[src/rtl/obs_ctrl.sv]
// Obstacle motion controller: moves one obstacle down the screen once per frame,
// respawning it at a pseudo-random column after a fixed number of frames.
module obs_ctrl #(
   parameter int unsigned OBS_W          = 32,
   parameter int unsigned OBS_H          = 32,
   parameter int unsigned MAX_X          = 640,
   parameter int unsigned MAX_Y          = 480,
   parameter int unsigned SPEED_INIT     = 1,
   parameter int unsigned SPEED_MAX      = 8,
   parameter int unsigned LEVEL_PASSES   = 4,
   parameter int unsigned RESPAWN_FRAMES = 30
) (
   input  logic        clk_i,
   input  logic        rst_ni,
   input  logic [10:0] pix_x_i,
   input  logic [10:0] pix_y_i,
   input  logic        start_i,
   input  logic        hit_i,
   output logic [10:0] x1_o,
   output logic [10:0] x2_o,
   output logic [10:0] y1_o,
   output logic [10:0] y2_o,
   output logic        obs_active_o,
   output logic        passed_o,
   output logic [3:0]  speed_o
);

   localparam int unsigned FCW = $clog2(RESPAWN_FRAMES + 1);
   localparam int unsigned PCW = $clog2(LEVEL_PASSES + 1);

   localparam logic [10:0] Park      = 11'h7FF;
   localparam logic [10:0] MaxY      = 11'(MAX_Y);
   localparam logic [10:0] DecRow    = 11'(MAX_Y + 1);
   localparam logic [10:0] LastCol   = 11'(MAX_X - OBS_W);
   localparam logic [10:0] ObsWm1    = 11'(OBS_W - 1);
   localparam logic [10:0] ObsHm1    = 11'(OBS_H - 1);
   localparam logic [3:0]  SpeedInit = 4'(SPEED_INIT);
   localparam logic [3:0]  SpeedMax  = 4'(SPEED_MAX);
   localparam logic [9:0]  LfsrSeed  = 10'h2A5;

   typedef enum logic [1:0] {StIdle, StWait, StFall} state_e;

   state_e           state_q, state_d;
   logic             dec_q;
   logic [9:0]       lfsr_q, lfsr_d;
   logic [FCW-1:0]   frame_cnt_q, frame_cnt_d;
   logic [PCW-1:0]   pass_cnt_q, pass_cnt_d;
   logic [PCW-1:0]   pass_inc;
   logic [3:0]       speed_q, speed_d;
   logic [10:0]      x_left_q, x_left_d;
   logic [10:0]      y_top_q, y_top_d;
   logic [10:0]      x1_q, x1_d, x2_q, x2_d, y1_q, y1_d, y2_q, y2_d;
   logic             active_q, active_d;
   logic             passed_q, passed_d;

   logic             dec, tick;
   logic [10:0]      col, spawn_x, y_next;

   // One tick per frame: rising edge of the "just past the last visible line" marker.
   assign dec  = (pix_y_i == DecRow) && (pix_x_i == 11'd0);
   assign tick = dec & ~dec_q;

   // x^10 + x^7 + 1 Fibonacci LFSR, free-running.
   assign lfsr_d = {lfsr_q[8:0], lfsr_q[9] ^ lfsr_q[6]};

   // Fold the 10-bit random value into the legal column range 0..LastCol.
   assign col     = {1'b0, lfsr_q};
   assign spawn_x = (col <= LastCol) ? col : col - (LastCol + 11'd1);

   assign y_next   = y_top_q + {7'd0, speed_q};
   assign pass_inc = pass_cnt_q + PCW'(1);

   // Next-state logic for the motion FSM, counters and speed level.
   always_comb begin
      state_d     = state_q;
      frame_cnt_d = frame_cnt_q;
      pass_cnt_d  = pass_cnt_q;
      speed_d     = speed_q;
      x_left_d    = x_left_q;
      y_top_d     = y_top_q;
      passed_d    = 1'b0;

      if (!start_i) begin
         // Dropping start overrides everything, including a spawn or pass this cycle.
         state_d     = StIdle;
         frame_cnt_d = '0;
         pass_cnt_d  = '0;
         speed_d     = SpeedInit;
      end else begin
         case (state_q)
            StIdle: begin
               state_d     = StWait;
               frame_cnt_d = '0;
               pass_cnt_d  = '0;
               speed_d     = SpeedInit;
            end
            StWait: begin
               if (tick) begin
                  if (frame_cnt_q == FCW'(RESPAWN_FRAMES - 1)) begin
                     state_d     = StFall;
                     frame_cnt_d = '0;
                     x_left_d    = spawn_x;
                     y_top_d     = 11'd0;
                  end else begin
                     frame_cnt_d = frame_cnt_q + FCW'(1);
                  end
               end
            end
            StFall: begin
               if (hit_i) begin
                  // A hit takes priority over a same-cycle tick.
                  state_d = StWait;
               end else if (tick) begin
                  if (y_next >= MaxY) begin
                     state_d  = StWait;
                     passed_d = 1'b1;
                     if (pass_inc == PCW'(LEVEL_PASSES)) begin
                        pass_cnt_d = '0;
                        if (speed_q < SpeedMax) begin
                           speed_d = speed_q + 4'd1;
                        end
                     end else begin
                        pass_cnt_d = pass_inc;
                     end
                  end else begin
                     y_top_d = y_next;
                  end
               end
            end
            default: state_d = StIdle;
         endcase
      end
   end

   // Output values follow the next state so the bounds are registered, not decoded.
   always_comb begin
      active_d = (state_d == StFall);
      x1_d     = Park;
      x2_d     = Park;
      y1_d     = Park;
      y2_d     = Park;
      if (active_d) begin
         x1_d = x_left_d;
         x2_d = x_left_d + ObsWm1;
         y1_d = y_top_d;
         y2_d = y_top_d + ObsHm1;
      end
   end

   // State and output registers.
   always_ff @(posedge clk_i or negedge rst_ni) begin
      if (!rst_ni) begin
         state_q     <= StIdle;
         dec_q       <= 1'b0;
         lfsr_q      <= LfsrSeed;
         frame_cnt_q <= '0;
         pass_cnt_q  <= '0;
         speed_q     <= SpeedInit;
         x_left_q    <= 11'd0;
         y_top_q     <= 11'd0;
         x1_q        <= Park;
         x2_q        <= Park;
         y1_q        <= Park;
         y2_q        <= Park;
         active_q    <= 1'b0;
         passed_q    <= 1'b0;
      end else begin
         state_q     <= state_d;
         dec_q       <= dec;
         lfsr_q      <= lfsr_d;
         frame_cnt_q <= frame_cnt_d;
         pass_cnt_q  <= pass_cnt_d;
         speed_q     <= speed_d;
         x_left_q    <= x_left_d;
         y_top_q     <= y_top_d;
         x1_q        <= x1_d;
         x2_q        <= x2_d;
         y1_q        <= y1_d;
         y2_q        <= y2_d;
         active_q    <= active_d;
         passed_q    <= passed_d;
      end
   end

   assign x1_o         = x1_q;
   assign x2_o         = x2_q;
   assign y1_o         = y1_q;
   assign y2_o         = y2_q;
   assign obs_active_o = active_q;
   assign passed_o     = passed_q;
   assign speed_o      = speed_q;

endmodule

[config.mk]
export PLATFORM = asap7
export DESIGN_NAME = obs_ctrl
export DESIGN_NICKNAME = d
export VERILOG_FILES = /design/src/rtl/obs_ctrl.sv
export SDC_FILE = /design/constraint.sdc
export NUM_CORES = 1
export LEC_CHECK = 0
export ABC_AREA = 0
export BUFFER_PORTS_ARGS = -buffer_cell BUFx2_ASAP7_75t_R
export CORE_UTILIZATION = 55
export CORNER = BC
export CTS_BUF_LIST = BUFx2_ASAP7_75t_R
export DETAILED_ROUTE_END_ITERATION = 8
export PLACE_DENSITY = 0.74
export SYNTH_ARGS = -nofsm -noshare
export SYNTH_HDL_FRONTEND = slang
export SYNTH_SLANG_ARGS = --single-unit
export TNS_END_PERCENT = 1
[constraint.sdc]
# times in ps, capacitances in fF
create_clock -name clk_i -period 501 [get_ports clk_i]
set_input_delay 25.05 -clock clk_i [delete_from_list [all_inputs] [get_ports clk_i]]
set_output_delay 25.05 -clock clk_i [all_outputs]
set_load 1 [all_outputs]
### Yosys cells after proc, flatten, opt, wreduce, memory -nomap -nowiden

Index checks and enable logic that the tools add are counted.

* bits in registers: 93
* bits of input ports: 26

* add/subtract/negate cells: 7
* order comparisons: 3
* eq/ne operators: 14
* mux-type cells: 45
* bitwise gates (word level): 3
* reduce and logical (&&, ||, !) cells: 6

Operators by type and width (count)
* 2-to-1 mux 11 bit: 15
* 2-to-1 mux 4 bit: 6
* adder 11 x 5 -> 11 bit (second input constant): 2
* one-hot mux 11 bit (2 select lines): 1
* != test 3 bit (second input constant): 6
* 2-to-1 mux 3 bit: 5
* 2-to-1 mux 5 bit: 3
* 2-to-1 mux 2 bit: 6
* adder 11 x 4 -> 11 bit: 1
* equality test 11 x 9 -> 1 bit (second input constant): 1
* >= comparator 11 x 9 -> 1 bit (second input constant): 1
* zero test 11 bit: 1
* subtractor 10 x 10 -> 11 bit (second input constant): 1
* <= comparator 10 bit (second input constant): 1
* one-hot mux 5 bit (2 select lines): 1
* one-hot mux 4 bit (2 select lines): 1
* != test 3 x 1 -> 1 bit (second input constant): 2
* one-hot mux 2 bit (3 select lines): 1
* one-hot mux 3 bit (2 select lines): 1
* AND reduction 6 bit: 1
* adder 5 x 1 -> 5 bit (second input constant): 1
* equality test 5 bit (second input constant): 1
* 2-to-1 mux 1 bit: 5
* adder 4 x 1 -> 4 bit (second input constant): 1
* other kinds (12): 13

### Logic depth before layout (Yosys ltp)

Gate-level depths: netlist of run 1.

* depth in word-level cells: 9
* gate-level depth with buffers: 16
* mapped depth without buffers: 14

### Worst setup path before layout of run 1

Ideal clock, no wire load.

* path kind: register to register
* from: register speed_q[0] (netlist: speed_o[0])
* to: register y2_q[6] (netlist: y2_o[6])
* arrival: 345.3 ps
* slack: 141.1 ps
* stages on the path, launching flop included: 16
* path buffers: 2
* cell sequence: DFFASRHQNx1 BUFx2 OR2x2 FAx1 INVx1 MAJx2 AO21x1 AO21x1 AO21x2 AOI21x1 AO22x2 BUFx6f AOI221x1 NAND3x2 AND2x4 OA21x2

* word-level cells in the longest chain between the ends: 9
* elaborated cells on any way between the ends: 15

Ends and longest elaborated chain
* start: declaration: line 49 `logic [3:0] speed_q, speed_d;`
* start signal: assignment: line 158 `speed_q <= SpeedInit;`
* start signal: assignment: line 173 `speed_q <= speed_d;`
* adder 11 x 4 -> 11 bit *: line 70 `assign y_next = y_top_q + {7'd0, speed_q};`
* >= comparator 11 x 9 -> 1 bit: line 114 `if (y_next >= MaxY) begin`
* 2-to-1 mux 11 bit *: line 114
* 2-to-1 mux 11 bit *: line 113 `end else if (tick) begin`
* 2-to-1 mux 11 bit *: line 110 `if (hit_i) begin`
* one-hot mux 11 bit (2 select lines) *: line 90 `case (state_q)`
* 2-to-1 mux 11 bit *: line 83 `if (!start_i) begin`
* via y_top_d[0]: line 51 `logic [10:0] y_top_q, y_top_d;`
* adder 11 x 5 -> 11 bit *: line 146 `y2_d = y_top_d + ObsHm1;`
* 2-to-1 mux 11 bit *: line 142 `if (active_d) begin`
* via y2_d[6]: line 52 `logic [10:0] x1_q, x1_d, x2_q, x2_d, y1_q, y1_d, y2_q, y2_d;`
* end signal: assignment: line 164 `y2_q <= Park;`
* end signal: assignment: line 179 `y2_q <= y2_d;`
* end: declaration: line 52

The timed path passes the listed nets; every way through them passes the cells marked *.
A chain may end at the register's enable or synchronous reset.

### Final worst setup path of run 1

* from: register speed_q[0] (netlist: speed_o[0])
* to: register x2_q[3] (netlist: x2_o[3])

* word-level cells in the longest chain between the ends: 9

Ends and longest elaborated chain
* adder 11 x 4 -> 11 bit: line 70
* >= comparator 11 x 9 -> 1 bit: line 114
* 2-to-1 mux 2 bit: line 114
* 2-to-1 mux 2 bit: line 113
* 2-to-1 mux 2 bit: line 110
* one-hot mux 2 bit (3 select lines): line 90
* 2-to-1 mux 2 bit: line 83
* equality test 2 bit: line 137 `active_d = (state_d == StFall);`
* 2-to-1 mux 11 bit: line 142
* via x2_d[3]: line 52
* end signal: assignment: line 162 `x2_q <= Park;`
* end: declaration: line 52

The timed path passes the listed nets, and every way through them passes these cells.

==> results of run 1 <==
where the power goes:
group,internal (mW),leakage [nW],total (mW),switching [mW]
clock network,0.0339,0.812,0.134,0.101
registers,0.208,11.0,0.210,0.00218
logic,0.0107,36.2,0.0347,0.0239
total,0.252,48.1,0.379,0.127
Yosys cell counts, types with 4 or more instances:
cell                     number
NOR3x1_ASAP7_75t_R            5
OAI21x1_ASAP7_75t_R          18
XNOR2x2_ASAP7_75t_R          13
XOR2x2_ASAP7_75t_R            5
OR4x1_ASAP7_75t_R            14
BUFx2_ASAP7_75t_R            20
AO21x1_ASAP7_75t_R           33
AND4x1_ASAP7_75t_R            8
NAND2x1_ASAP7_75t_R          42
OA211x2_ASAP7_75t_R           5
DFFASRHQNx1_ASAP7_75t_R      92
AND3x1_ASAP7_75t_R           19
OR5x1_ASAP7_75t_R             5
INVx1_ASAP7_75t_R           103
AO21x2_ASAP7_75t_R            4
OR2x2_ASAP7_75t_R            20
AOI21x1_ASAP7_75t_R          11
AND2x2_ASAP7_75t_R           25
OR3x1_ASAP7_75t_R            12
AO31x2_ASAP7_75t_R            4
NOR2x1_ASAP7_75t_R           20
OA21x2_ASAP7_75t_R           14
layout make-up:
cell class	count	share of cell area [%]
multi-input combinational	309	38.4
tie	92	4.64
timing repair buffer	82	6.95
tap	84	2.83
sequential	92	40.2
inverter	104	5.26
clock buffer	9	0.757
clock inverter	7	0.908
per-layer routing:
layer | global-route usage [%] | routed length (um) | vias up
M1 | - | - | 1943
M2 | 22.8 | 525 | 2711
M3 | 17.1 | 610 | 286
M4 | 3.39 | 147 | 25
M5 | 2.09 | 23 | 0
M6 | 0 | 0 | 0
M7 | 0 | 0 | -
metrics by stage:
stage               hold WS [ps]  power [mW]  worst slack (ps)
floorplan                 -0.742       0.237               141
global placement            41.8       0.250               122
detailed placement          41.9       0.250               115
CTS                         2.85       0.381               109
global route                3.05       0.392              92.2
finish                     0.856       0.379               108
cells by family (layout without fill, tap and decap cells):
logic type / after synthesis / in the layout
buffers and inverters: 129 / 202
adders and majority gates: 3 / 3
AOI/OAI and AO/OA: 107 / 107
other: 1 / 92
xor gates and xnor gates: 18 / 18
DFF: 92 / 92
and+or+nand+nor: 181 / 181
cell usage in the layout (no fill, tap or decap), types with 4 or more instances in the layout:
cell type                count
NOR2x1_ASAP7_75t_R          20
AO31x2_ASAP7_75t_R           4
OA21x2_ASAP7_75t_R          14
NOR3x1_ASAP7_75t_R           5
AND4x1_ASAP7_75t_R           8
DFFASRHQNx1_ASAP7_75t_R     92
AO21x1_ASAP7_75t_R          33
OA211x2_ASAP7_75t_R          5
INVx1_ASAP7_75t_R          103
XNOR2x2_ASAP7_75t_R         13
OR3x1_ASAP7_75t_R           12
XOR2x2_ASAP7_75t_R           5
AOI21x1_ASAP7_75t_R         11
AND2x2_ASAP7_75t_R          25
TIEHIx1_ASAP7_75t_R         92
OR2x2_ASAP7_75t_R           20
NAND2x1_ASAP7_75t_R         42
OR5x1_ASAP7_75t_R            5
OAI21x1_ASAP7_75t_R         18
AND3x1_ASAP7_75t_R          19
BUFx2_ASAP7_75t_R           88
AO21x2_ASAP7_75t_R           4
OR4x1_ASAP7_75t_R           14
state kept, by name (all words and copies together) (netlist names):
| name | cells |
|---|---|
| x1_o | 11 |
| x2_o | 11 |
| x_left_q | 11 |
| y1_o | 11 |
| y2_o | 11 |
| y_top_q | 11 |
| lfsr_q | 10 |
| frame_cnt_q | 5 |
| speed_o | 4 |
| pass_cnt_q | 3 |
| dec_q | 1 |
| obs_active_o | 1 |
| passed_o | 1 |
| state_q | 1 |
worst max-delay path: stages, from the launching register on:
cell and delay, ps:
DFFASRHQNx1_ASAP7_75t_R 67, OR2x2_ASAP7_75t_R 24, FAx1_ASAP7_75t_R 22, INVx1_ASAP7_75t_R 15, MAJx2_ASAP7_75t_R 24, AO21x1_ASAP7_75t_R 20, AO21x1_ASAP7_75t_R 18, AOI21x1_ASAP7_75t_R 11
OAI21x1_ASAP7_75t_R 17, AO31x2_ASAP7_75t_R 20, OA21x2_ASAP7_75t_R 31, INVx1_ASAP7_75t_R 35, BUFx3_ASAP7_75t_R 43, NAND2x1_ASAP7_75t_R 19
worst max path at each step:
stage                          start      end  slack, ps  cells past startpoint
after floorplan           speed_o[0]  y2_o[6]        141                     15
after global placement    speed_o[0]  x2_o[4]        122                     13
after detailed placement  speed_o[0]  x2_o[4]        115                     13
after CTS                 speed_o[0]  x2_o[1]        109                     13
after global routing      speed_o[0]  x2_o[6]         92                     13
final                     speed_o[0]  x2_o[3]        108                     13
==> report_table.html, run 1 <==
<table>
<tr><th>Metric</th><th>Value</th></tr>
<tr><th colspan="2">Timing</th></tr>
<tr><td>Slew of the pin with the lowest slew margin</td><td>between 200 and 250 ps</td></tr>
<tr><td>Total Negative Setup Slacks</td><td>0 ps</td></tr>
<tr><td>Peak Freq</td><td>approximately 2500 MHz</td></tr>
<tr><td>Relative max-transition margin</td><td>between 30% and 40%</td></tr>
<tr><td>Number of slew-limit violations in the final report</td><td>0</td></tr>
<tr><td>Post-Route Skew</td><td>5.16 ps</td></tr>
<tr><td>Number of hold-slack violations in the final timing report</td><td>0</td></tr>
<tr><td>Unrepaired setup endpoints after global routing</td><td>false</td></tr>
<tr><td>Final setup violation count</td><td>0</td></tr>
<tr><td>Final period utilization</td><td>about 80%</td></tr>
<tr><td>Post-layout minimum cycle time</td><td>between 300 and 400 ps</td></tr>
<tr><th colspan="2">GRT</th></tr>
<tr><td>Number of global-route vias before repair</td><td>about 4600</td></tr>
<tr><td>Overflow left after global routing</td><td>0</td></tr>
<tr><td>Pin count of the biggest net entering global routing</td><td>50</td></tr>
<tr><td>Global-route wire length before repair</td><td>approximately 2.2 mm</td></tr>
<tr><td>Total global-route track usage</td><td>~9.2%</td></tr>
<tr><th colspan="2">Route</th></tr>
<tr><td>Number of violations reported at the end of detailed-routing iteration 0</td><td>80</td></tr>
<tr><td>Total via count after detailed routing</td><td>about 5000</td></tr>
<tr><td>WL per Instance</td><td>approximately 1.7 um</td></tr>
<tr><td>DRC violation count after routing</td><td>0</td></tr>
<tr><td>Detailed Routing Iterations Pass 1</td><td>2</td></tr>
<tr><td>Number of nets with antenna violations after routing</td><td>0</td></tr>
<tr><td>Final wirelength</td><td>~1.3 mm</td></tr>
<tr><td>Vias per Instance</td><td>6.37</td></tr>
<tr><th colspan="2">Critical path</th></tr>
<tr><td>Largest fanout on the critical path</td><td>23</td></tr>
<tr><td>End of the worst register-to-register path</td><td>x2_o[3]</td></tr>
<tr><td>CP Data Required Time</td><td>between 500 and 600 ps</td></tr>
<tr><td>Data arrival time at the worst-slack endpoint</td><td>approximately 430 ps</td></tr>
<tr><td>Crit Reg-Reg Startpoint</td><td>speed_o[0]</td></tr>
<tr><td>Setup slack of the most critical reg-to-reg path</td><td>between 100 and 150 ps</td></tr>
<tr><td>Startpoint kind of the worst setup timing path</td><td>register</td></tr>
<tr><td>Type of destination of the critical path</td><td>register</td></tr>
<tr><td>Worst R2R Path Depth</td><td>13</td></tr>
<tr><td>Class of the most critical setup path</td><td>reg2reg</td></tr>
<tr><th colspan="2">Placement</th></tr>
<tr><td>HPWL reported at the end of detailed placement</td><td>1.02 mm</td></tr>
<tr><td>Gpl congestion</td><td>0.548</td></tr>
<tr><td>Area after detailed placement</td><td>about 85 sq um</td></tr>
<tr><td>Total placed cells including tap cells</td><td>759</td></tr>
<tr><td>I/O Buffers</td><td>75</td></tr>
<tr><th colspan="2">Clocking</th></tr>
<tr><td>Total setup buffers inserted after CTS</td><td>0</td></tr>
<tr><td>Num CTS Buffers</td><td>9</td></tr>
<tr><td>Number of clock sinks</td><td>~90</td></tr>
<tr><td>Depth of the CTS H-tree</td><td>3</td></tr>
<tr><td>Clock insertion delay at the later pin of the skew report</td><td>between 50 and 60 ps</td></tr>
<tr><td>CTS tree</td><td>done</td></tr>
<tr><td>Post-CTS sizing</td><td>0</td></tr>
<tr><td>Clock transition at the registers of the reported paths</td><td>34 ps</td></tr>
<tr><td>Cell chosen for the clock root</td><td>BUFx2_ASAP7_75t_R</td></tr>
<tr><td>Max clock buf depth</td><td>2</td></tr>
<tr><td>Quantity of hold-fixing buffers added after cts</td><td>3</td></tr>
<tr><th colspan="2">Floorplan</th></tr>
<tr><td>Horizontal extent of the die</td><td>13.7 um</td></tr>
<tr><td>Count of standard-cell rows</td><td>between 40 and 50</td></tr>
<tr><td>Number of top-level pins</td><td>76</td></tr>
<tr><td>Height of the die</td><td>13.7 um</td></tr>
<tr><td>Core footprint</td><td>approximately 130 sq um</td></tr>
<tr><td>Area of the die</td><td>about 190 sq um</td></tr>
<tr><td>Starting density of the core</td><td>56.8%</td></tr>
<tr><th colspan="2">Synthesis</th></tr>
<tr><td>Cells after synthesis</td><td>between 500 and 600</td></tr>
<tr><td>Mean cell area of the mapped netlist</td><td>roughly 0.14 sq um</td></tr>
<tr><td>Synth area leaders</td><td>DFFASRHQNx1_ASAP7_75t_R, INVx1_ASAP7_75t_R, NAND2x1_ASAP7_75t_R</td></tr>
<tr><td>Biggest area consumer among synthesized cells</td><td>DFFASRHQNx1_ASAP7_75t_R</td></tr>
<tr><td>Simple-gate share of the synthesized area</td><td>a little under a quarter</td></tr>
<tr><td>Most instantiated flip-flop cell in the synthesis netlist</td><td>DFFASRHQNx1_ASAP7_75t_R</td></tr>
<tr><td>XOR/XNOR Fraction of Synth Area</td><td>around 3.9%</td></tr>
<tr><td>Area share of fa/ha/maj cells after synthesis</td><td>less than 1%</td></tr>
<tr><td>Yosys Warn Count</td><td>1</td></tr>
<tr><td>Largest family of logic cells by synthesized area</td><td>simple AND/OR/NAND/NOR gates</td></tr>
<tr><td>Flip-flop and latch count after synthesis</td><td>around 90</td></tr>
<tr><td>Fraction of the yosys area taken by sequential cells</td><td>between 40% and 50%</td></tr>
<tr><td>FFs w/ async S/R, synth</td><td>between 90% and 100%</td></tr>
<tr><td>Number of distinct library cells after synthesis</td><td>47</td></tr>
<tr><td>Post-Synthesis Cell Area</td><td>~75 sq um</td></tr>
<tr><td>Fraction of synthesized cell area taken by the top area cell type</td><td>approximately 47%</td></tr>
<tr><td>Compound-Gate Fraction of Synth Area</td><td>about 17%</td></tr>
<tr><th colspan="2">Final layout</th></tr>
<tr><td>Combined area of the multi-input logic cells</td><td>around 33 sq um</td></tr>
<tr><td>Number of diodes added for antenna fixing</td><td>0</td></tr>
<tr><td>Final standard cell area without fillers</td><td>86.7 sq um</td></tr>
<tr><td>Net count, final</td><td>717</td></tr>
<tr><td>Core occupancy in the finished layout</td><td>roughly 66%</td></tr>
<tr><td>Area added between synthesis and finish</td><td>15.9%</td></tr>
<tr><td>Fraction of final layout cells sized beyond drive strength 1</td><td>between 20 and 30%</td></tr>
<tr><td>Filler cell count in the final layout</td><td>about 700</td></tr>
<tr><td>Count of non-filler cells in the finished layout</td><td>779</td></tr>
<tr><td>Area used by sequential logic in the layout</td><td>34.9 sq um</td></tr>
<tr><th colspan="2">Power and ir drop</th></tr>
<tr><td>Pwr Density</td><td>around 4400 nW/um^2</td></tr>
<tr><td>Static leakage power</td><td>48.1 nW</td></tr>
<tr><td>Maximum ir drop on the vdd rail</td><td>roughly 1.7 mV</td></tr>
<tr><th colspan="2">Run status</th></tr>
<tr><td>Status</td><td>complete, no violations</td></tr>
<tr><th colspan="2">Min path</th></tr>
<tr><td>Worst min path class</td><td>in2async</td></tr>
<tr><th colspan="2">Flow run</th></tr>
<tr><td>Maximum capacitance violations</td><td>0</td></tr>
</table>
Note: power is estimated with default switching activity, not from simulation.
==> inputs of run 2 (changes only) <==
--- a/config.mk
+++ b/config.mk
@@ -5,13 +5,13 @@
 export SDC_FILE = /design/constraint.sdc
 export NUM_CORES = 1
 export LEC_CHECK = 0
-export ABC_AREA = 0
+export ABC_AREA = 1
 export BUFFER_PORTS_ARGS = -buffer_cell BUFx2_ASAP7_75t_R
-export CORE_UTILIZATION = 55
+export CORE_UTILIZATION = 54
 export CORNER = BC
 export CTS_BUF_LIST = BUFx2_ASAP7_75t_R
 export DETAILED_ROUTE_END_ITERATION = 8
-export PLACE_DENSITY = 0.74
+export PLACE_DENSITY = 0.76
 export SYNTH_ARGS = -nofsm -noshare
 export SYNTH_HDL_FRONTEND = slang
 export SYNTH_SLANG_ARGS = --single-unit
==> constraint.sdc (replaced) <==
# times in ps, capacitances in fF
create_clock -name clk_i -period 320 [get_ports clk_i]
set_input_delay 16 -clock clk_i [delete_from_list [all_inputs] [get_ports clk_i]]
set_output_delay 16 -clock clk_i [all_outputs]
set_load 1 [all_outputs]
==> run 2 against run 1 <==
The run now ends with negative setup slack unresolved. Global-route usage decreased by 0.44 points. Sequential power rose by 55%. Critical endpoint is now y2_o[7]. Via count up 3.0%. Utilization increased by 2.6 points. Wire length decreased by 0.54%. Clock power up 61%. Critical path type unchanged. Final cell count increased by 11%.
==> report_table.html, run 2 <==
<table>
<tr><th>Metric</th><th>Value</th></tr>
<tr><th colspan="2">Run status</th></tr>
<tr><td>Status</td><td>complete, but fails checks</td></tr>
<tr><td>Violations in the final reports</td><td>negative setup slack</td></tr>
<tr><th colspan="2">Timing</th></tr>
<tr><td>Peak Freq</td><td>~2900 MHz</td></tr>
<tr><td>Slew of the pin with the lowest slew margin</td><td>approximately 140 ps</td></tr>
<tr><td>Post-layout minimum cycle time</td><td>roughly 350 ps</td></tr>
<tr><td>Unrepaired setup endpoints after global routing</td><td>true</td></tr>
<tr><td>Final period utilization</td><td>108%</td></tr>
<tr><td>Final setup violation count</td><td>8</td></tr>
<tr><td>Post-Route Skew</td><td>5.43 ps</td></tr>
<tr><td>Number of slew-limit violations in the final report</td><td>0</td></tr>
<tr><td>Relative max-transition margin</td><td>roughly 57%</td></tr>
<tr><td>Number of hold-slack violations in the final timing report</td><td>0</td></tr>
<tr><td>Worst path setup slack after routing</td><td>-25.1 ps</td></tr>
<tr><th colspan="2">Route</th></tr>
<tr><td>Total via count after detailed routing</td><td>roughly 5000</td></tr>
<tr><td>DRC violation count after routing</td><td>0</td></tr>
<tr><td>Detailed Routing Iterations Pass 1</td><td>4</td></tr>
<tr><td>Number of violations reported at the end of detailed-routing iteration 0</td><td>69</td></tr>
<tr><td>Vias per Instance</td><td>between 5 and 6</td></tr>
<tr><td>Number of nets with antenna violations after routing</td><td>0</td></tr>
<tr><td>Final wirelength</td><td>1.30 mm</td></tr>
<tr><td>WL per Instance</td><td>around 1.5 um</td></tr>
<tr><th colspan="2">Critical path</th></tr>
<tr><td>CP max stage delay</td><td>about 49 ps</td></tr>
<tr><td>Class of the most critical setup path</td><td>reg2reg</td></tr>
<tr><td>Largest fanout on the critical path</td><td>5</td></tr>
<tr><td>CP cell instances</td><td>NOR2x1 -&gt; INVx1 -&gt; FAx1 -&gt; INVx1 -&gt; OAI21x1 -&gt; NAND3x2 -&gt; OAI21x1 -&gt; INVx2 -&gt; NOR2x1 -&gt; AOI21x1 -&gt; NAND2x2 -&gt; NOR2x2 -&gt; AND2x2 -&gt; AOI21x1 -&gt; NAND2x2 -&gt; NOR2x2 -&gt; AOI21x1 -&gt; NAND2x1 -&gt; AO21x2</td></tr>
<tr><td>Crit Reg-Reg Startpoint</td><td>y_top_q[0]</td></tr>
<tr><td>Data arrival time at the worst-slack endpoint</td><td>385 ps</td></tr>
<tr><td>Startpoint kind of the worst setup timing path</td><td>register</td></tr>
<tr><td>Worst path top cell family by delay</td><td>simple AND/OR/NAND/NOR gates</td></tr>
<tr><td>CP bufs+invs</td><td>3</td></tr>
<tr><td>Worst R2R Path Depth</td><td>19</td></tr>
<tr><td>Type of destination of the critical path</td><td>register</td></tr>
<tr><td>Number of gates on the worst path with buffers counted</td><td>19</td></tr>
<tr><td>Critical-path top delay cell</td><td>DFFASRHQNx1_ASAP7_75t_R</td></tr>
<tr><td>Setup crit end</td><td>y2_o[7]</td></tr>
<tr><td>Most common cell type on the critical path</td><td>AOI21x1_ASAP7_75t_R</td></tr>
<tr><td>CP Data Required Time</td><td>360 ps</td></tr>
<tr><td>Setup slack of the most critical reg-to-reg path</td><td>-25 ps</td></tr>
<tr><td>End of the worst register-to-register path</td><td>y2_o[7]</td></tr>
<tr><td>Worst Setup SP</td><td>y_top_q[0]</td></tr>
<tr><th colspan="2">GRT</th></tr>
<tr><td>Pin count of the biggest net entering global routing</td><td>between 40 and 50</td></tr>
<tr><td>Global-route wire length before repair</td><td>2.19 mm</td></tr>
<tr><td>Total global-route track usage</td><td>8.76%</td></tr>
<tr><td>Number of global-route vias before repair</td><td>around 4900</td></tr>
<tr><td>Overflow left after global routing</td><td>0</td></tr>
<tr><th colspan="2">Synthesis</th></tr>
<tr><td>Flip-flop and latch count after synthesis</td><td>92</td></tr>
<tr><td>Mean cell area of the mapped netlist</td><td>0.136 sq um</td></tr>
<tr><td>Most instantiated flip-flop cell in the synthesis netlist</td><td>DFFASRHQNx1_ASAP7_75t_R</td></tr>
<tr><td>Most instantiated cells after synthesis</td><td>INVx1_ASAP7_75t_R, DFFASRHQNx1_ASAP7_75t_R, NAND2x1_ASAP7_75t_R</td></tr>
<tr><td>Count leader, synth</td><td>INVx1_ASAP7_75t_R</td></tr>
<tr><td>Cells after synthesis</td><td>~550</td></tr>
<tr><td>Synth area leaders</td><td>DFFASRHQNx1_ASAP7_75t_R, INVx1_ASAP7_75t_R, NAND2x1_ASAP7_75t_R</td></tr>
<tr><td>Post-Synthesis Cell Area</td><td>roughly 75 sq um</td></tr>
<tr><td>FFs w/ async S/R, synth</td><td>100%</td></tr>
<tr><td>Yosys Warn Count</td><td>1</td></tr>
<tr><td>Fraction of the yosys area taken by sequential cells</td><td>between 40% and 50%</td></tr>
<tr><td>Biggest area consumer among synthesized cells</td><td>DFFASRHQNx1_ASAP7_75t_R</td></tr>
<tr><td>Fraction of synthesized cell area taken by the top area cell type</td><td>46.5%</td></tr>
<tr><td>Number of distinct library cells after synthesis</td><td>37</td></tr>
<tr><th colspan="2">Floorplan</th></tr>
<tr><td>Count of standard-cell rows</td><td>43</td></tr>
<tr><td>Horizontal extent of the die</td><td>about 14 um</td></tr>
<tr><td>Number of top-level pins</td><td>76</td></tr>
<tr><td>Height of the die</td><td>approximately 14 um</td></tr>
<tr><td>Area of the die</td><td>roughly 190 sq um</td></tr>
<tr><td>Starting density of the core</td><td>approximately 55%</td></tr>
<tr><td>Core footprint</td><td>around 140 sq um</td></tr>
<tr><th colspan="2">Power and ir drop</th></tr>
<tr><td>Part of the power in combinational logic</td><td>roughly 10%</td></tr>
<tr><td>Pint</td><td>399 uW</td></tr>
<tr><td>Switching share of total power</td><td>between 30% and 40%</td></tr>
<tr><td>Switching Power</td><td>around 200 uW</td></tr>
<tr><td>Pwr Density</td><td>around 6500 nW/um^2</td></tr>
<tr><td>Clock power frac</td><td>a little over a third</td></tr>
<tr><td>Sequential Power Share</td><td>a little over half</td></tr>
<tr><td>Maximum ir drop on the vdd rail</td><td>2.35 mV</td></tr>
<tr><td>Static leakage power</td><td>around 55 nW</td></tr>
<tr><th colspan="2">Clocking</th></tr>
<tr><td>Clock transition at the registers of the reported paths</td><td>roughly 33 ps</td></tr>
<tr><td>Clock insertion delay at the later pin of the skew report</td><td>52 ps</td></tr>
<tr><td>CTS tree</td><td>done</td></tr>
<tr><td>Cell chosen for the clock root</td><td>BUFx2_ASAP7_75t_R</td></tr>
<tr><td>Num CTS Buffers</td><td>9</td></tr>
<tr><td>Depth of the CTS H-tree</td><td>3</td></tr>
<tr><td>Number of clock sinks</td><td>92</td></tr>
<tr><td>Max clock buf depth</td><td>2</td></tr>
<tr><th colspan="2">Final layout</th></tr>
<tr><td>Commonest non-fill, non-tap cell in the layout</td><td>INVx1_ASAP7_75t_R</td></tr>
<tr><td>Area added between synthesis and finish</td><td>24.3%</td></tr>
<tr><td>Number of diodes added for antenna fixing</td><td>0</td></tr>
<tr><td>Most used cells in the layout excluding fill and tap cells</td><td>INVx1_ASAP7_75t_R, BUFx2_ASAP7_75t_R, DFFASRHQNx1_ASAP7_75t_R, TIEHIx1_ASAP7_75t_R, NAND2x1_ASAP7_75t_R</td></tr>
<tr><td>Count of non-filler cells in the finished layout</td><td>between 800 and 900</td></tr>
<tr><td>Fraction of final layout cells sized beyond drive strength 1</td><td>about 30%</td></tr>
<tr><td>Net count, final</td><td>802</td></tr>
<tr><th colspan="2">Placement</th></tr>
<tr><td>HPWL reported at the end of detailed placement</td><td>around 1.1 mm</td></tr>
<tr><td>DP Worst Slack</td><td>-17.6 ps</td></tr>
<tr><td>I/O Buffers</td><td>75</td></tr>
<tr><td>Gpl congestion</td><td>approximately 0.56</td></tr>
<tr><td>Total placed cells including tap cells</td><td>840</td></tr>
<tr><th colspan="2">Min path</th></tr>
<tr><td>Worst min path class</td><td>in2reg</td></tr>
<tr><th colspan="2">Flow run</th></tr>
<tr><td>Maximum capacitance violations</td><td>0</td></tr>
</table>
[run 2: cell count changes after synthesis, moves of 6 or more]
cell	delta
NOR2x2_ASAP7_75t_R	+6
OR3x1_ASAP7_75t_R	-12
BUFx2_ASAP7_75t_R	-9
OAI21x1_ASAP7_75t_R	+7
NAND2x1_ASAP7_75t_R	+9
XOR2x2_ASAP7_75t_R	+8
NOR2x1_ASAP7_75t_R	+24
INVx1_ASAP7_75t_R	+30
AOI21x1_ASAP7_75t_R	+14
OR2x2_ASAP7_75t_R	-14
XNOR2x2_ASAP7_75t_R	-12
OA21x2_ASAP7_75t_R	-7
[run 2: worst min-delay path by stage]
stage | startpoint | endpoint | cells past startpoint
2_1_floorplan | rst_ni | lfsr_q[0] | 0
3_3_place_gp | rst_ni | y_top_q[6] | 1
3_5_place_dp | rst_ni | y_top_q[6] | 1
4_1_cts | pix_y_i[2] | dec_q | 5
5_1_grt | pix_x_i[1] | dec_q | 5
6_report | pix_x_i[10] | dec_q | 5
[run 2: cell families after synthesis]
group / after synthesis / share of synthesized area (%)
XOR/XNOR: 15 / 3.23
AO/OA/AOI/OAI: 102 / 14.5
other: 1 / 0.0584
AND/OR/NAND/NOR: 188 / 25.6
adder cells (fa/ha/maj): 1 / 0.272
buffers and inverters: 154 / 9.81
flip-flops: 92 / 46.5
[run 2: metrics by stage]
| stage | util [%] | total power, mW | hold WS (ps) | TNS (ps) | cell area [sq um] |
|---|---|---|---|---|---|
| floorplan | - | 0.369 | -9.79 | -761 | 78.9 |
| global route | 68.5 | 0.623 | 0.608 | -454 | 93.2 |
| CTS | 68.0 | 0.605 | 0.0692 | -138 | 92.5 |
| finish | 68.5 | 0.603 | 2.91 | -148 | 93.2 |
| detailed placement | 66.4 | 0.394 | 20.3 | -104 | 90.3 |
| global placement | 66.4 | 0.394 | 20.5 | -84.2 | 90.3 |
[run 2: per-layer routing]
metal	vias to the layer above	GRT usage [%]	wire, um
M4	63	2.75	134
M7	-	0	0
M5	0	3.57	56
M3	264	17.4	645
M1	2029	-	-
M2	2759	19.3	464
M6	0	0	0
[run 2: power groups by stage]
stage | registers (mW) | logic, mW | clock network [mW]
final | 0.325 | 0.0624 | 0.216
after global routing | 0.325 | 0.0663 | 0.232
after CTS | 0.325 | 0.0616 | 0.218
after detailed placement | 0.335 | 0.0593 | 0
after global placement | 0.335 | 0.0585 | 0
after floorplan | 0.336 | 0.0332 | 0
[run 2: timing repair]
item | 4_1_cts | 5_1_grt
hold buffers | 7 | 2
setup buffers | 0 | 1
hold endpoints to repair | 20 | 1
setup endpoints to repair | 23 | 36
gates cloned | 0 | 0
gates resized for setup | 6 | 6
pin swaps | 1 | 5
[run 2: layout make-up]
| cell class | count | area [sq um] |
|---|---|---|
| inverter | 140 | 6.28 |
| tie | 92 | 4.02 |
| clock inverter | 7 | 0.831 |
| fill | 734 | 42.9 |
| timing repair buffer | 134 | 11.1 |
| sequential | 92 | 34.9 |
| tap | 86 | 2.51 |
| clock buffer | 9 | 0.656 |
| multi-input combinational | 306 | 32.8 |
[run 2: worst reg2reg max path: cells and delay by family (launching register included)]
| kind | cells | stage delay [ps] |
|---|---|---|
| compound gates | 6 | 104 |
| simple gates | 9 | 126 |
| buf+inv | 3 | 36 |
| flops | 1 | 49 |
| fa+ha+maj | 1 | 20 |
==> inputs of run 3 (changes only) <==
--- a/config.mk
+++ b/config.mk
@@ -6,7 +6,7 @@
 export NUM_CORES = 1
 export LEC_CHECK = 0
 export ABC_AREA = 1
-export BUFFER_PORTS_ARGS = -buffer_cell BUFx2_ASAP7_75t_R
+export BUFFER_PORTS_ARGS = -buffer_cell BUFx4_ASAP7_75t_R
 export CORE_UTILIZATION = 54
 export CORNER = BC
 export CTS_BUF_LIST = BUFx2_ASAP7_75t_R
==> run 3 against run 2 <==
The flow still finishes with violations (negative setup slack). Total power down 1.5%. Die area unchanged. Sequential power about the same. Wire length up 0.77%. Worst hold slack better by 2.7 ps. Global-route usage about the same. Sequential share of layout area down 0.49 points. Fmax down 1.2%. Via count down 0.92%. Critical path depth unchanged. Critical endpoint unchanged. Largest cell class unchanged. Highest routed layer unchanged.
==> report_table.html, run 3 (synthesized netlist as in run 2, its figures left out) <==
<table>
<tr><th>Metric</th><th>Value</th></tr>
<tr><th colspan="2">Run status</th></tr>
<tr><td>Status</td><td>complete, but fails checks</td></tr>
<tr><td>Violations in the final reports</td><td>negative setup slack</td></tr>
<tr><th colspan="2">Route</th></tr>
<tr><td>Wl on M2</td><td>about 470 um</td></tr>
<tr><td>Number of nets with antenna violations after routing</td><td>0</td></tr>
<tr><td>Detailed Routing Iterations Pass 1</td><td>4</td></tr>
<tr><td>Number of violations reported at the end of detailed-routing iteration 0</td><td>approximately 110</td></tr>
<tr><td>Vias per Instance</td><td>5.89</td></tr>
<tr><td>Final wirelength</td><td>around 1.3 mm</td></tr>
<tr><td>WL M3</td><td>just under 700 um</td></tr>
<tr><td>M4 wire length</td><td>113 um</td></tr>
<tr><td>DRC violation count after routing</td><td>0</td></tr>
<tr><td>Total via count after detailed routing</td><td>~5100</td></tr>
<tr><td>WL per Instance</td><td>~1.5 um</td></tr>
<tr><th colspan="2">Clocking</th></tr>
<tr><td>Max clock buf depth</td><td>2</td></tr>
<tr><td>Num CTS Buffers</td><td>9</td></tr>
<tr><td>Clock transition at the registers of the reported paths</td><td>roughly 33 ps</td></tr>
<tr><td>Clock insertion delay at the later pin of the skew report</td><td>51 ps</td></tr>
<tr><td>Number of clock sinks</td><td>92</td></tr>
<tr><td>Cell chosen for the clock root</td><td>BUFx2_ASAP7_75t_R</td></tr>
<tr><td>Depth of the CTS H-tree</td><td>3</td></tr>
<tr><td>CTS tree</td><td>done</td></tr>
<tr><th colspan="2">Floorplan</th></tr>
<tr><td>Area of the die</td><td>approximately 190 sq um</td></tr>
<tr><td>Count of standard-cell rows</td><td>43</td></tr>
<tr><td>Horizontal extent of the die</td><td>around 14 um</td></tr>
<tr><td>Height of the die</td><td>13.8 um</td></tr>
<tr><td>Core footprint</td><td>136 sq um</td></tr>
<tr><td>Starting density of the core</td><td>between 50% and 60%</td></tr>
<tr><td>Number of top-level pins</td><td>76</td></tr>
<tr><th colspan="2">GRT</th></tr>
<tr><td>Total global-route track usage</td><td>between 8 and 9%</td></tr>
<tr><td>Overflow left after global routing</td><td>0</td></tr>
<tr><td>Global-route wire length before repair</td><td>roughly 2.2 mm</td></tr>
<tr><td>Pin count of the biggest net entering global routing</td><td>approximately 80</td></tr>
<tr><td>Number of global-route vias before repair</td><td>4901</td></tr>
<tr><th colspan="2">Final layout</th></tr>
<tr><td>Net count, final</td><td>roughly 800</td></tr>
<tr><td>Fraction of final layout cells sized beyond drive strength 1</td><td>29.3%</td></tr>
<tr><td>Filler cell count in the final layout</td><td>738</td></tr>
<tr><td>Core occupancy in the finished layout</td><td>between 60% and 70%</td></tr>
<tr><td>Commonest non-fill, non-tap cell in the layout</td><td>INVx1_ASAP7_75t_R</td></tr>
<tr><td>Area added between synthesis and finish</td><td>26.0%</td></tr>
<tr><td>Area used by sequential logic in the layout</td><td>roughly 35 sq um</td></tr>
<tr><td>Most used cells in the layout excluding fill and tap cells</td><td>INVx1_ASAP7_75t_R, DFFASRHQNx1_ASAP7_75t_R, TIEHIx1_ASAP7_75t_R, BUFx4_ASAP7_75t_R, NAND2x1_ASAP7_75t_R</td></tr>
<tr><td>Number of diodes added for antenna fixing</td><td>0</td></tr>
<tr><td>Combined area of the multi-input logic cells</td><td>~33 sq um</td></tr>
<tr><td>Final standard cell area without fillers</td><td>~94 sq um</td></tr>
<tr><th colspan="2">Timing</th></tr>
<tr><td>Final period utilization</td><td>109%</td></tr>
<tr><td>Number of hold-slack violations in the final timing report</td><td>0</td></tr>
<tr><td>Post-layout minimum cycle time</td><td>349 ps</td></tr>
<tr><td>Peak Freq</td><td>between 2000 and 3000 MHz</td></tr>
<tr><td>Final setup violation count</td><td>12</td></tr>
<tr><td>Slew of the pin with the lowest slew margin</td><td>roughly 240 ps</td></tr>
<tr><td>Number of slew-limit violations in the final report</td><td>0</td></tr>
<tr><td>Post-Route Skew</td><td>~5.6 ps</td></tr>
<tr><td>Worst path setup slack after routing</td><td>-29.2 ps</td></tr>
<tr><td>Relative max-transition margin</td><td>between 20 and 25%</td></tr>
<tr><td>Unrepaired setup endpoints after global routing</td><td>true</td></tr>
<tr><th colspan="2">Critical path</th></tr>
<tr><td>Worst path top cell family by delay</td><td>simple AND/OR/NAND/NOR gates</td></tr>
<tr><td>Largest fanout on the critical path</td><td>5</td></tr>
<tr><td>Crit Reg-Reg Startpoint</td><td>y_top_q[0]</td></tr>
<tr><td>Data arrival time at the worst-slack endpoint</td><td>~390 ps</td></tr>
<tr><td>Number of gates on the worst path with buffers counted</td><td>19</td></tr>
<tr><td>CP max stage delay</td><td>about 49 ps</td></tr>
<tr><td>Critical-path top delay cell</td><td>DFFASRHQNx1_ASAP7_75t_R</td></tr>
<tr><td>Class of the most critical setup path</td><td>reg2reg</td></tr>
<tr><td>End of the worst register-to-register path</td><td>y2_o[7]</td></tr>
<tr><td>CP Data Required Time</td><td>359 ps</td></tr>
<tr><td>Setup slack of the most critical reg-to-reg path</td><td>-29 ps</td></tr>
<tr><td>Type of destination of the critical path</td><td>register</td></tr>
<tr><td>CP cell instances</td><td>NOR2x1 -&gt; INVx1 -&gt; FAx1 -&gt; INVx1 -&gt; NOR2x1 -&gt; OAI21x1 -&gt; XOR2x2 -&gt; NAND2x1 -&gt; NOR2x1 -&gt; AOI21x1 -&gt; NAND2x2 -&gt; NOR2x2 -&gt; AND2x2 -&gt; AOI21x1 -&gt; NAND2x2 -&gt; NOR2x2 -&gt; AOI21x1 -&gt; NAND2x1 -&gt; AO21x2</td></tr>
<tr><td>Setup crit end</td><td>y2_o[7]</td></tr>
<tr><td>Worst Setup SP</td><td>y_top_q[0]</td></tr>
<tr><td>Startpoint kind of the worst setup timing path</td><td>register</td></tr>
<tr><td>CP bufs+invs</td><td>2</td></tr>
<tr><td>Worst R2R Path Depth</td><td>19</td></tr>
<tr><th colspan="2">Power and ir drop</th></tr>
<tr><td>Pwr Density</td><td>between 6000 and 7000 nW/um^2</td></tr>
<tr><td>Overall power consumption</td><td>594 uW</td></tr>
<tr><td>Maximum ir drop on the vdd rail</td><td>around 2.5 mV</td></tr>
<tr><td>Static leakage power</td><td>~60 nW</td></tr>
<tr><th colspan="2">Placement</th></tr>
<tr><td>Gpl congestion</td><td>0.551</td></tr>
<tr><td>HPWL reported at the end of detailed placement</td><td>between 1 and 1.5 mm</td></tr>
<tr><td>Area after detailed placement</td><td>around 90 sq um</td></tr>
<tr><td>I/O Buffers</td><td>75</td></tr>
<tr><th colspan="2">Flow run</th></tr>
<tr><td>Maximum capacitance violations</td><td>0</td></tr>
<tr><th colspan="2">Min path</th></tr>
<tr><td>Worst min path class</td><td>in2async</td></tr>
</table>
run 3: cell types whose count changed in the layout (fill, tap and decap cells not counted), sizes merged:
cell,previous run,this run
CKINVDC,1,0
BUF,143,138
INV,146,147
run 3: worst min-delay path, stage by stage:
cell               delay (ps)
BUFx2_ASAP7_75t_R          10
BUFx2_ASAP7_75t_R          11
BUFx4_ASAP7_75t_R          41
run 3: how the worst min path moves through the flow:
stage               from            end  slack, ps  depth (start not counted)
4_1_cts           rst_ni  pass_cnt_q[0]          2                          2
6_report          rst_ni     y_top_q[5]          6                          3
5_1_grt           rst_ni  pass_cnt_q[0]          3                          3
3_3_place_gp   lfsr_q[8]      lfsr_q[9]         36                          1
3_5_place_dp   lfsr_q[8]      lfsr_q[9]         37                          1
2_1_floorplan     rst_ni      lfsr_q[0]        -10                          0
run 3: repair_timing:
item | CTS | global route
resized for setup | 6 | 5
setup buffers | 0 | 1
hold buffers | 4 | 1
hold endpoints to repair | 9 | 4
pin swaps | 4 | 2
setup endpoints to repair | 24 | 40
run 3: per-layer routing:
layer	track usage, %	up-vias	share of wire, %
M1	-	2018	-
M2	19.4	2735	36
M3	18.1	265	51
M4	2.15	50	8.6
M5	3.26	0	3.7
M6	0	0	0
M7	0	-	0
run 3: layout make-up:
type / instances / share of cell area, %
flip-flops and latches: 92 / 36.9
tie cells: 92 / 4.26
repair buffers: 129 / 13.3
inverters: 140 / 6.67
clock buffers: 9 / 0.695
well taps: 86 / 2.66
clock inverters: 7 / 0.572
multi-input cells: 306 / 34.8
run 3: where the power goes:
group          switching (mW)  internal (mW)  total, mW
Sequential            0.00246          0.322      0.325
Combinational          0.0401         0.0257     0.0659
Clock                   0.152         0.0509      0.203
run 3: stage by stage:
stage | hold WS (ps) | cells | setup WS (ps) | setup TNS, ps
finish | 5.57 | 861 | -29.2 | -202
detailed placement | 36.9 | 839 | -23.6 | -209
global placement | 35.9 | 839 | -16.7 | -133
CTS | 1.65 | 859 | -29.8 | -193
floorplan | -9.79 | 644 | -41.1 | -761
global route | 2.95 | 861 | -44.6 | -456
